--- config.mk ---
export PLATFORM = ihp-sg13g2
export DESIGN_NAME = bin_to_bcd_dd
export DESIGN_NICKNAME = d
export VERILOG_FILES = /design/src/rtl/bin_to_bcd_dd.sv
export SDC_FILE = /design/constraint.sdc
export NUM_CORES = 1
export LEC_CHECK = 0
export BUFFER_PORTS_ARGS = -buffer_cell sg13g2_buf_1
export CAP_MARGIN = 20
export CORE_MARGIN = 20
export CORE_UTILIZATION = 60
export CTS_BUF_LIST = sg13g2_buf_8
export DETAILED_ROUTE_END_ITERATION = 10
export GPL_TIMING_DRIVEN = 0
export PLACE_DENSITY = 0.83
export REMOVE_ABC_BUFFERS = 1
export SLEW_MARGIN = 20
export SYNTH_ARGS = -nofsm -noshare
export SYNTH_HDL_FRONTEND = slang
export SYNTH_SLANG_ARGS = --single-unit
--- constraint.sdc ---
create_clock -name clk -period 1.28 [get_ports clk]
set_input_delay 0.128 -clock clk [delete_from_list [all_inputs] [get_ports clk]]
set_output_delay 0.128 -clock clk [all_outputs]
set_load 0.005 [all_outputs]
--- src/rtl/bin_to_bcd_dd.sv ---
// bin_to_bcd_dd: serial double-dabble binary-to-BCD converter with start/busy/done handshake
// Ports:
//   clk      system clock, all state changes on the rising edge
//   rst_n    synchronous reset, active low
//   st       start request, accepted only while idle
//   bin_in   unsigned operand, captured on the edge that accepts st
//   BCD_out  registered packed BCD result, digit 0 in [3:0], holds the last result
//   busy     high while a conversion is in progress (adjust/shift phases)
//   done     one-cycle completion pulse, never high together with busy
module bin_to_bcd_dd #(
    parameter int BIN_W  = 8,
    parameter int DIGITS = 3
) (
    input  logic                  clk,
    input  logic                  rst_n,
    input  logic                  st,
    input  logic [BIN_W-1:0]      bin_in,
    output logic [4*DIGITS-1:0]   BCD_out,
    output logic                  busy,
    output logic                  done
);
    localparam int CW = $clog2(BIN_W + 1);
    localparam logic [1:0] S_IDLE  = 2'd0;
    localparam logic [1:0] S_ADJ   = 2'd1;
    localparam logic [1:0] S_SHIFT = 2'd2;
    localparam logic [1:0] S_DONE  = 2'd3;
    function automatic longint unsigned pow10(input int n);
        longint unsigned r = 1;
        for (int i = 0; i < n; i++) r = r * 10;
        return r;
    endfunction
    if (BIN_W < 2 || BIN_W > 32 || pow10(DIGITS) <= ((64'd1 << BIN_W) - 64'd1)) begin : g_bad_params
        $error("bin_to_bcd_dd: BIN_W must be 2..32 and DIGITS must hold 2**BIN_W-1");
    end
    logic [1:0]          state;
    logic [BIN_W-1:0]    acc_bin;
    logic [4*DIGITS-1:0] acc_bcd;
    logic [4*DIGITS-1:0] adj;
    logic [4*DIGITS-1:0] sh;
    logic [CW-1:0]       count;
    logic                last;
    // Each digit is corrected independently; a digit <=9 becomes <=12, so no carry is needed.
    genvar i;
    for (i = 0; i < DIGITS; i++) begin : g_adj
        assign adj[4*i +: 4] = acc_bcd[4*i +: 4] >= 4'd5 ? acc_bcd[4*i +: 4] + 4'd3 : acc_bcd[4*i +: 4];
    end
    // Binary MSB shifts into the BCD LSB.
    assign sh   = {acc_bcd[4*DIGITS-2:0], acc_bin[BIN_W-1]};
    assign last = count == CW'(BIN_W - 1);
    always_ff @(posedge clk) begin
        if (!rst_n) begin
            state   <= S_IDLE;
            BCD_out <= '0;
            acc_bin <= '0;
            acc_bcd <= '0;
            count   <= '0;
        end else begin
            case (state)
                S_IDLE: if (st) begin
                    acc_bin <= bin_in;
                    acc_bcd <= '0;
                    count   <= '0;
                    state   <= S_ADJ;
                end
                S_ADJ: begin
                    acc_bcd <= adj;
                    state   <= S_SHIFT;
                end
                S_SHIFT: begin
                    acc_bcd <= sh;
                    acc_bin <= {acc_bin[BIN_W-2:0], 1'b0};
                    count   <= count + CW'(1);
                    state   <= last ? S_DONE : S_ADJ;
                    if (last) BCD_out <= sh;
                end
                default: state <= S_IDLE;
            endcase
        end
    end
    assign busy = state == S_ADJ || state == S_SHIFT;
    assign done = state == S_DONE;
endmodule

* After elaboration in Yosys (flattened, before gate mapping)
Cells that the tools add are included.
** Operators by class
- Add/subtract/negate cells :: 4
- Multipliers :: 0
- Divide/modulo/power cells :: 0
- Order comparisons :: 3
- Equal/unequal tests :: 8
- Shifts and indexed selects :: 0
- Mux-type cells :: 12
- Bitwise logic cells :: 0
- Reduce and logical (&&, ||, !) cells :: 9
** Operators by type and width (number)
- case mux 12 bit (3 select lines) :: 1
- 2-to-1 mux 4 bit :: 4
- case mux 8 bit (2 select lines) :: 1
- adder 4 x 2 -> 4 bit (second input constant) :: 3
- >= comparator 4 x 3 -> 1 bit (second input constant) :: 3
- 2-to-1 mux 12 bit :: 1
- AND reduction 3 bit :: 3
- 2-to-1 mux 8 bit :: 1
- inequality test 2 bit (second input constant) :: 4
- case mux 4 bit (2 select lines) :: 1
- case mux 2 bit (3 select lines) :: 1
- adder 4 x 1 -> 4 bit (second input constant) :: 1
- == test 2 bit (second input constant) :: 2
- == test 4 x 3 -> 1 bit (second input constant) :: 1
- 2-to-1 mux 2 bit :: 2
- AND reduction 2 bit :: 2
- nonzero test 3 bit :: 1
- == test 2 x 1 -> 1 bit (second input constant) :: 1
- zero test 2 bit :: 1
- nonzero test 2 bit :: 1
- logical OR 1 bit :: 1
** Word-level totals
- Flip-flop bits (word level) :: 38
- Bits in latches :: 0
- Memory bits (writable) :: 0
- ROM bits :: 0
- Input port bits :: 11
- Memories kept :: 0

* Depth between registers and ports, before layout
Gate-level depths: netlist of run 1.
- Depth in word-level cells :: 3
- Depth in mapped cells :: 8

* Least setup slack after synthesis of run 1
Ideal clock, no wire load.
- Path type :: register -> register
- From :: register state[1]
- To :: register BCD_out[10]
- Library setup time :: 0.129 ns
- Arrival time :: 0.793 ns
- Data required time :: 1.151 ns
- Path slack :: 0.358 ns
- Stages on the path, launching flop included :: 8
- Period minus slack after synthesis :: 0.922 ns
- Cells stage by stage :: dfrbpq_1 buf_8 nand2_2 nor4_2 inv_2 buf_8 nand2_2 a21oi_2
** On the way
- Longest elaborated chain between the ends :: 2
** RTL lines
- start: declaration :: RTL line 35 : logic [1:0] state;
- start signal: assignment :: RTL line 73 : state <= last ? S_DONE : S_ADJ;
- == test 2 bit :: RTL line 58 : case (state)
- AND reduction 2 bit (no line)
- end signal: assignment :: RTL line 74 : if (last) BCD_out <= sh;
- end: declaration :: RTL line 18 : output logic [4*DIGITS-1:0] BCD_out,
Every way passes these cells.
A chain may end at the register's enable or synchronous reset.

* Final worst setup path of run 1
- From :: register state[1]
- To :: register acc_bcd[7]
** On the way
- Longest elaborated chain between the ends :: 3
- Elaborated cells between the ends (all ways) :: 8
- Classes of those cells :: eq/ne (4); mux (1); reduce/logical (3)
** RTL lines
- == test 2 x 1 -> 1 bit, or another cell as far along :: RTL line 58
- inequality test 2 bit (no line) or nonzero test 3 bit (tied branches)
- AND reduction 3 bit (no line)
- end signal: assignment :: RTL line 66 : acc_bcd <= adj;
- end signal: assignment :: RTL line 70 : acc_bcd <= sh;
- end: declaration :: RTL line 37 : logic [4*DIGITS-1:0] acc_bcd;
Parallel ways exist; a longest one is shown, timed or not.

==> results of run 1 <==
worst max-delay path: cells and delay by family (launching register included):
| family | cells | cell delay (ns) |
|---|---|---|
| simple gates | 3 | 0.34 |
| buf+inv | 4 | 0.40 |
| flops | 1 | 0.21 |
| compound gates | 1 | 0.10 |
cell usage after synthesis, drive strengths merged:
master  count
a21o        3
nand3       4
tiehi       1
nor3       18
nand2      33
nand3b      2
and2        4
buf        16
inv         4
nor2       35
xor2        3
nor2b       3
mux2        7
a21oi      29
o21ai      16
or2         6
dfrbpq     38
nor4        1
a22oi       6
nand2b     11
power breakdown:
group	total [mW]	internal [mW]	switching, mW
Sequential	1.70	1.66	0.0336
Clock	0.831	0.520	0.311
Combinational	0.225	0.0950	0.130
cell families after synthesis:
logic type | count (synthesis) | synth area share
simple gates | 117 | 0.270
flops | 38 | 0.475
compound gates | 54 | 0.144
other cells | 1 | 0.00185
xor+xnor | 3 | 0.0111
buf+inv | 20 | 0.0653
mux | 7 | 0.0324
state kept, by name (all words and copies together) (netlist names):
name / flops
BCD_out: 12
acc_bcd: 12
acc_bin: 8
count: 4
state: 2
per-layer routing:
layer   GRT usage  part of all wire  up-vias
Metal5          0                 0        -
Metal4          0             0.027        0
Metal3      0.100              0.41       39
Metal2      0.194              0.56      791
Metal1          -                 -      956
worst max path at each step:
stage | startpoint | endpoint | slack [ns] | cells past startpoint
3_5_place_dp | state[1] | acc_bin[3] | -0.51 | 8
2_1_floorplan | state[1] | BCD_out[0] | -0.26 | 5
4_1_cts | state[0] | BCD_out[9] | 0.02 | 7
5_1_grt | state[1] | acc_bcd[11] | 0.02 | 8
6_report | state[1] | acc_bcd[7] | 0.09 | 8
3_3_place_gp | state[1] | BCD_out[0] | -0.64 | 5
area by class of cell:
| cell class | instances | share of cell area |
|---|---|---|
| clock buffers | 9 | 0.0458 |
| clock inverters | 2 | 0.00235 |
| inverters | 4 | 0.00509 |
| multi-input cells | 181 | 0.390 |
| flip-flops and latches | 38 | 0.402 |
| tie cells | 38 | 0.0595 |
| repair buffers | 48 | 0.0955 |
what timing repair did:
action	4_1_cts	5_1_grt
setup endpoints to repair	35	31
pin swaps	1	0
setup buffers	5	0
resized for setup	18	8
==> impl_results.md, run 1 <==
* Outcome: finished clean
* WL/cell at 22.1 um
* Fin. max-slew vios at 0
* Leakage power at 119 nW
* R2R Path End: acc_bcd[7]
* RSZ-0062 raised after global routing: false
* Largest net degree at the start of global routing at 9
* Commonest non-fill, non-tap cells in the layout: tiehi, buf_1, dfrbpq_1
* Num rows at 20
* DP Cell Count at 307
* Clock skew at between 0.003 and 0.004 ns
* WHS Endpoint: acc_bin[0]
* Crit path arrival time at 1.23 ns
* Final setup margin at 0.0910 ns
* DR WL Metal3 at 2.91 mm
* Clk sinks at 38
* Most common cell after layout, fill and taps aside: tiehi
* Share of the synthesized area in the top cell type at 0.475
* Crit path required time at 1.32 ns
* Via/cell ratio at between 5 and 6
* N_taps at 0
* Pwr dens at between 500 and 600 nW/um2
* # H-tree levels at 3
* Initial core utilization at 0.643
* Pre-Repair DR Iteration Count at 4
* Yosys reg bits at 38
* Mapped Area at roughly 3900 um2
* Place WS at -0.511 ns
* Initial antenna violation count at 0
* Antenna viol nets, final at 0
* Tmin final at around 1.2 ns
* Setup TNS Final at 0 ns
* # port buffers at 24
* Sequential Area at around 1900 um2
* Nets at around 330
* Post-route cell area at 4640 um2
* Overall Power at ~2.8 mW
* I/O pin cnt at 25
* Worst min path class: in -> reg
* Actual slew at the worst max-slew pin at roughly 0.23 ns
* Post-route DRC at 0
* Tot GR Track Use at 0.0706
* Synth area leader: dfrbpq_1
* Post-Layout Cell Count at between 300 and 400
* Util after Layout at 0.761
* GPL Wtd Cong at 0.507
* Core ar. at 6100 um2
* Synth top area cells: dfrbpq_1, nor2_1, nand2_2, a21oi_1, a21oi_2
* Crit share post-route at 0.929
* Cell variety after synth at 28
* Hold path startpoint: bin_in[0]
* Startpoint Class: flip-flop
* # diodes at 0
* Die X at between 100 and 150 um
* First-pass GRT wire length at 11.2 mm
* Max-fanout violation count at 0
* Worst path max stage delay at around 0.21 ns
* R2R Setup Slk at ~0.091 ns
* CTS max path bufs at 2
* Grt ovf at 0
* Layout cell share with drive strength beyond 1 at 0.191
* # fillers at ~260
* Vias at 1786
* Post-DP HPWL at 4.96 mm
* Worst Hold Depth at 5
* Area occupied by multi-input gates at approximately 1800 um2
* Post-synthesis sequential area ratio at 0.475
* Cells on worst reg2reg path at 8
* Root Driver: buf_8
* Max_cap viols at 0
* Number of global-route vias before repair at roughly 1800
* First-iteration detailed-routing DRC count at 104
* Area grow syn2layout at 18.4%
* Metal2 Routed Length at between 3 and 4 mm
* WL Metal4 at ~190 um
* Final setup fails at 0
* Crit-path cells: buf_8 > buf_2 > nand2b_2 > buf_1 > buf_1 > or2_1 > nand3_1 > a21oi_1
* Final Hold Viols at 0
* Fmax at between 800 and 900 MHz
* Hold Slack at approximately 0.23 ns
* Die ar. at 14600 um2
* CTS tree: built
* Reg2reg start: state[1]
* Max IR drop VDD at around 5900 uV
* Critical path peak fanout at 8
* Avg Inst Size Synth at ~16 um2
* Worst skew pair latency at roughly 0.17 ns
* Synth Warn # at 1
* Clock transition at path regs at 0.03 ns
* Post-synthesis cell count at 240
* Final WL at about 7.1 mm
* Critical path capture point type: flip-flop
* Die Y at 121 um
* Max stage delay cell, worst path: dfrbpq_2
* Cell mode on critical path: buf_1
* Placed Instance Area at 4290 um2
* Critical path class: reg -> reg
* Total CTS buffers at 9
* Hold buffers post-CTS at 0
* Slew HR at 0.909
No activity file was read; power rests on OpenSTA's default activity.
==> inputs of run 2 (changes only) <==
--- a/config.mk
+++ b/config.mk
@@ -8,12 +8,10 @@
 export BUFFER_PORTS_ARGS = -buffer_cell sg13g2_buf_1
 export CAP_MARGIN = 20
 export CORE_MARGIN = 20
-export CORE_UTILIZATION = 60
+export CORE_UTILIZATION = 25
 export CTS_BUF_LIST = sg13g2_buf_8
 export DETAILED_ROUTE_END_ITERATION = 10
 export GPL_TIMING_DRIVEN = 0
-export PLACE_DENSITY = 0.83
-export REMOVE_ABC_BUFFERS = 1
 export SLEW_MARGIN = 20
 export SYNTH_ARGS = -nofsm -noshare
 export SYNTH_HDL_FRONTEND = slang
==> impl_results.md, run 2 (synthesis gave the netlist of run 1 again) <==
* Number of global-route vias before repair at between 1500 and 2000
* Post-route cell area at ~4900 um2
* CTS tree: built
* Hold buffers post-CTS at 0
* Place WS at -0.384 ns
* Total CTS buffers at 9
* Crit path required time at between 1 and 1.5 ns
* GPL Wtd Cong at between 0.4 and 0.5
* Die ar. at approximately 27000 um2
* # diodes at 0
* Hold path startpoint: bin_in[0]
* RSZ-0062 raised after global routing: false
* Crit share post-route at 0.946
* R2R Path End: BCD_out[0]
* Worst skew pair latency at 0.17 ns
* Max IR drop VDD at 5440 uV
* First-iteration detailed-routing DRC count at 96
* Cells on worst reg2reg path at 11
* Core ar. at between 15000 and 20000 um2
* WHS Endpoint: acc_bin[0]
* Grt ovf at 0
* Clk sinks at 38
* Num rows at 32
* Antenna viol nets, final at 0
* R2R Setup Slk at ~0.069 ns
* Pre-Repair DR Iteration Count at 4
* Leakage power at about 660 nW
* Util after Layout at 0.322
* Worst Hold Depth at 5
* Post-route DRC at 0
* Final setup fails at 0
* Crit path arrival time at between 1 and 1.5 ns
* Clock skew at roughly 0.0028 ns
* Final WL at around 7.7 mm
* Initial core utilization at 0.259
* Max-fanout violation count at 0
* Root Driver: buf_8
* Via/cell ratio at between 5 and 6
* Startpoint Class: flip-flop
* Tmin final at roughly 1.2 ns
* Nets at 345
* Initial antenna violation count at 0
* # port buffers at 24
* Slew HR at 0.916
* Commonest non-fill, non-tap cells in the layout: buf_1, tiehi, dfrbpq_1
* Critical path capture point type: flip-flop
* Clock transition at path regs at roughly 0.030 ns
* Worst min path class: in -> reg
* N_taps at 0
* Actual slew at the worst max-slew pin at ~0.21 ns
* Die Y at approximately 170 um
* CTS max path bufs at 2
* WL/cell at 23.0 um
* I/O pin cnt at 25
* Post-DP HPWL at about 6 mm
* Setup TNS Final at 0 ns
* # H-tree levels at 3
* First-pass GRT wire length at 12.1 mm
* Largest net degree at the start of global routing at 9
* Layout cell share with drive strength beyond 1 at 0.207
* Reg2reg start: state[1]
* Placed Instance Area at ~4500 um2
* Die X at 165 um
* Most common cell after layout, fill and taps aside: buf_1
* Final Hold Viols at 0
* Critical path peak fanout at 8
* Fmax at a little over 800 MHz
* Vias at 1825
* Final setup margin at slightly below 0.07 ns
* # fillers at 1004
* Pwr dens at around 570 nW/um2
* Area grow syn2layout at 24.2%
* Biggest regs: BCD_out: 12 flops, acc_bcd: 12 flops, acc_bin: 8 flops
* Hold Slack at approximately 0.22 ns
* Fin. max-slew vios at 0
* Critical path class: reg -> reg
* Max_cap viols at 0
* Outcome: finished clean
* Tot GR Track Use at 0.0406
run 2: where the power goes:
part / internal [mW] / total (mW) / switching (mW)
clock network: 0.520 / 0.844 / 0.323
registers: 1.66 / 1.70 / 0.0316
logic: 0.115 / 0.251 / 0.136
total: 2.30 / 2.79 / 0.491
run 2: critical path, stage by stage, from the launching register on:
cell and delay [ns]:
dfrbpq_1 0.19, buf_8 0.08, buf_8 0.07, nand2_2 0.05, nor4_2 0.19, buf_1 0.12
buf_1 0.07, buf_1 0.06, buf_1 0.07, buf_1 0.08, nand2_2 0.06, a21oi_2 0.06
run 2: area by class of cell:
type / instances / area [um2] / share of cell area
Tie cell: 38 / 276 / 0.0567
Buffer: 16 / 232 / 0.0477
Multi-Input combinational cell: 181 / 1810 / 0.371
Sequential cell: 38 / 1860 / 0.383
Clock buffer: 9 / 212 / 0.0436
Timing Repair Buffer: 46 / 443 / 0.0910
Inverter: 4 / 23.6 / 0.00485
Clock inverter: 2 / 10.9 / 0.00224
run 2: timing repair:
action	CTS	global route
pin swaps	1	1
setup buffers	2	6
resized for setup	16	8
setup endpoints to repair	28	16
run 2: metal layers:
metal   vias up  routed length [um]  track usage
Metal3       63                3260       0.0628
Metal1      987                   -            -
Metal4        2                 337      0.00152
Metal2      773                4060        0.103
Metal5        -                  28            0
run 2: worst max-delay path by stage:
stage / from / end
final: state[1] / BCD_out[0]
after global routing: state[1] / BCD_out[0]
after CTS: state[0] / busy
after detailed placement: state[1] / acc_bcd[5]
after global placement: count[0] / BCD_out[6]
after floorplan: state[1] / BCD_out[10]
run 2: per-stage QoR:
step                      instances  total power, mW
after floorplan                 277             1.87
after global placement          301             1.92
after detailed placement        315             1.94
after CTS                       328             2.81
after global routing            334             2.89
final                           334             2.79
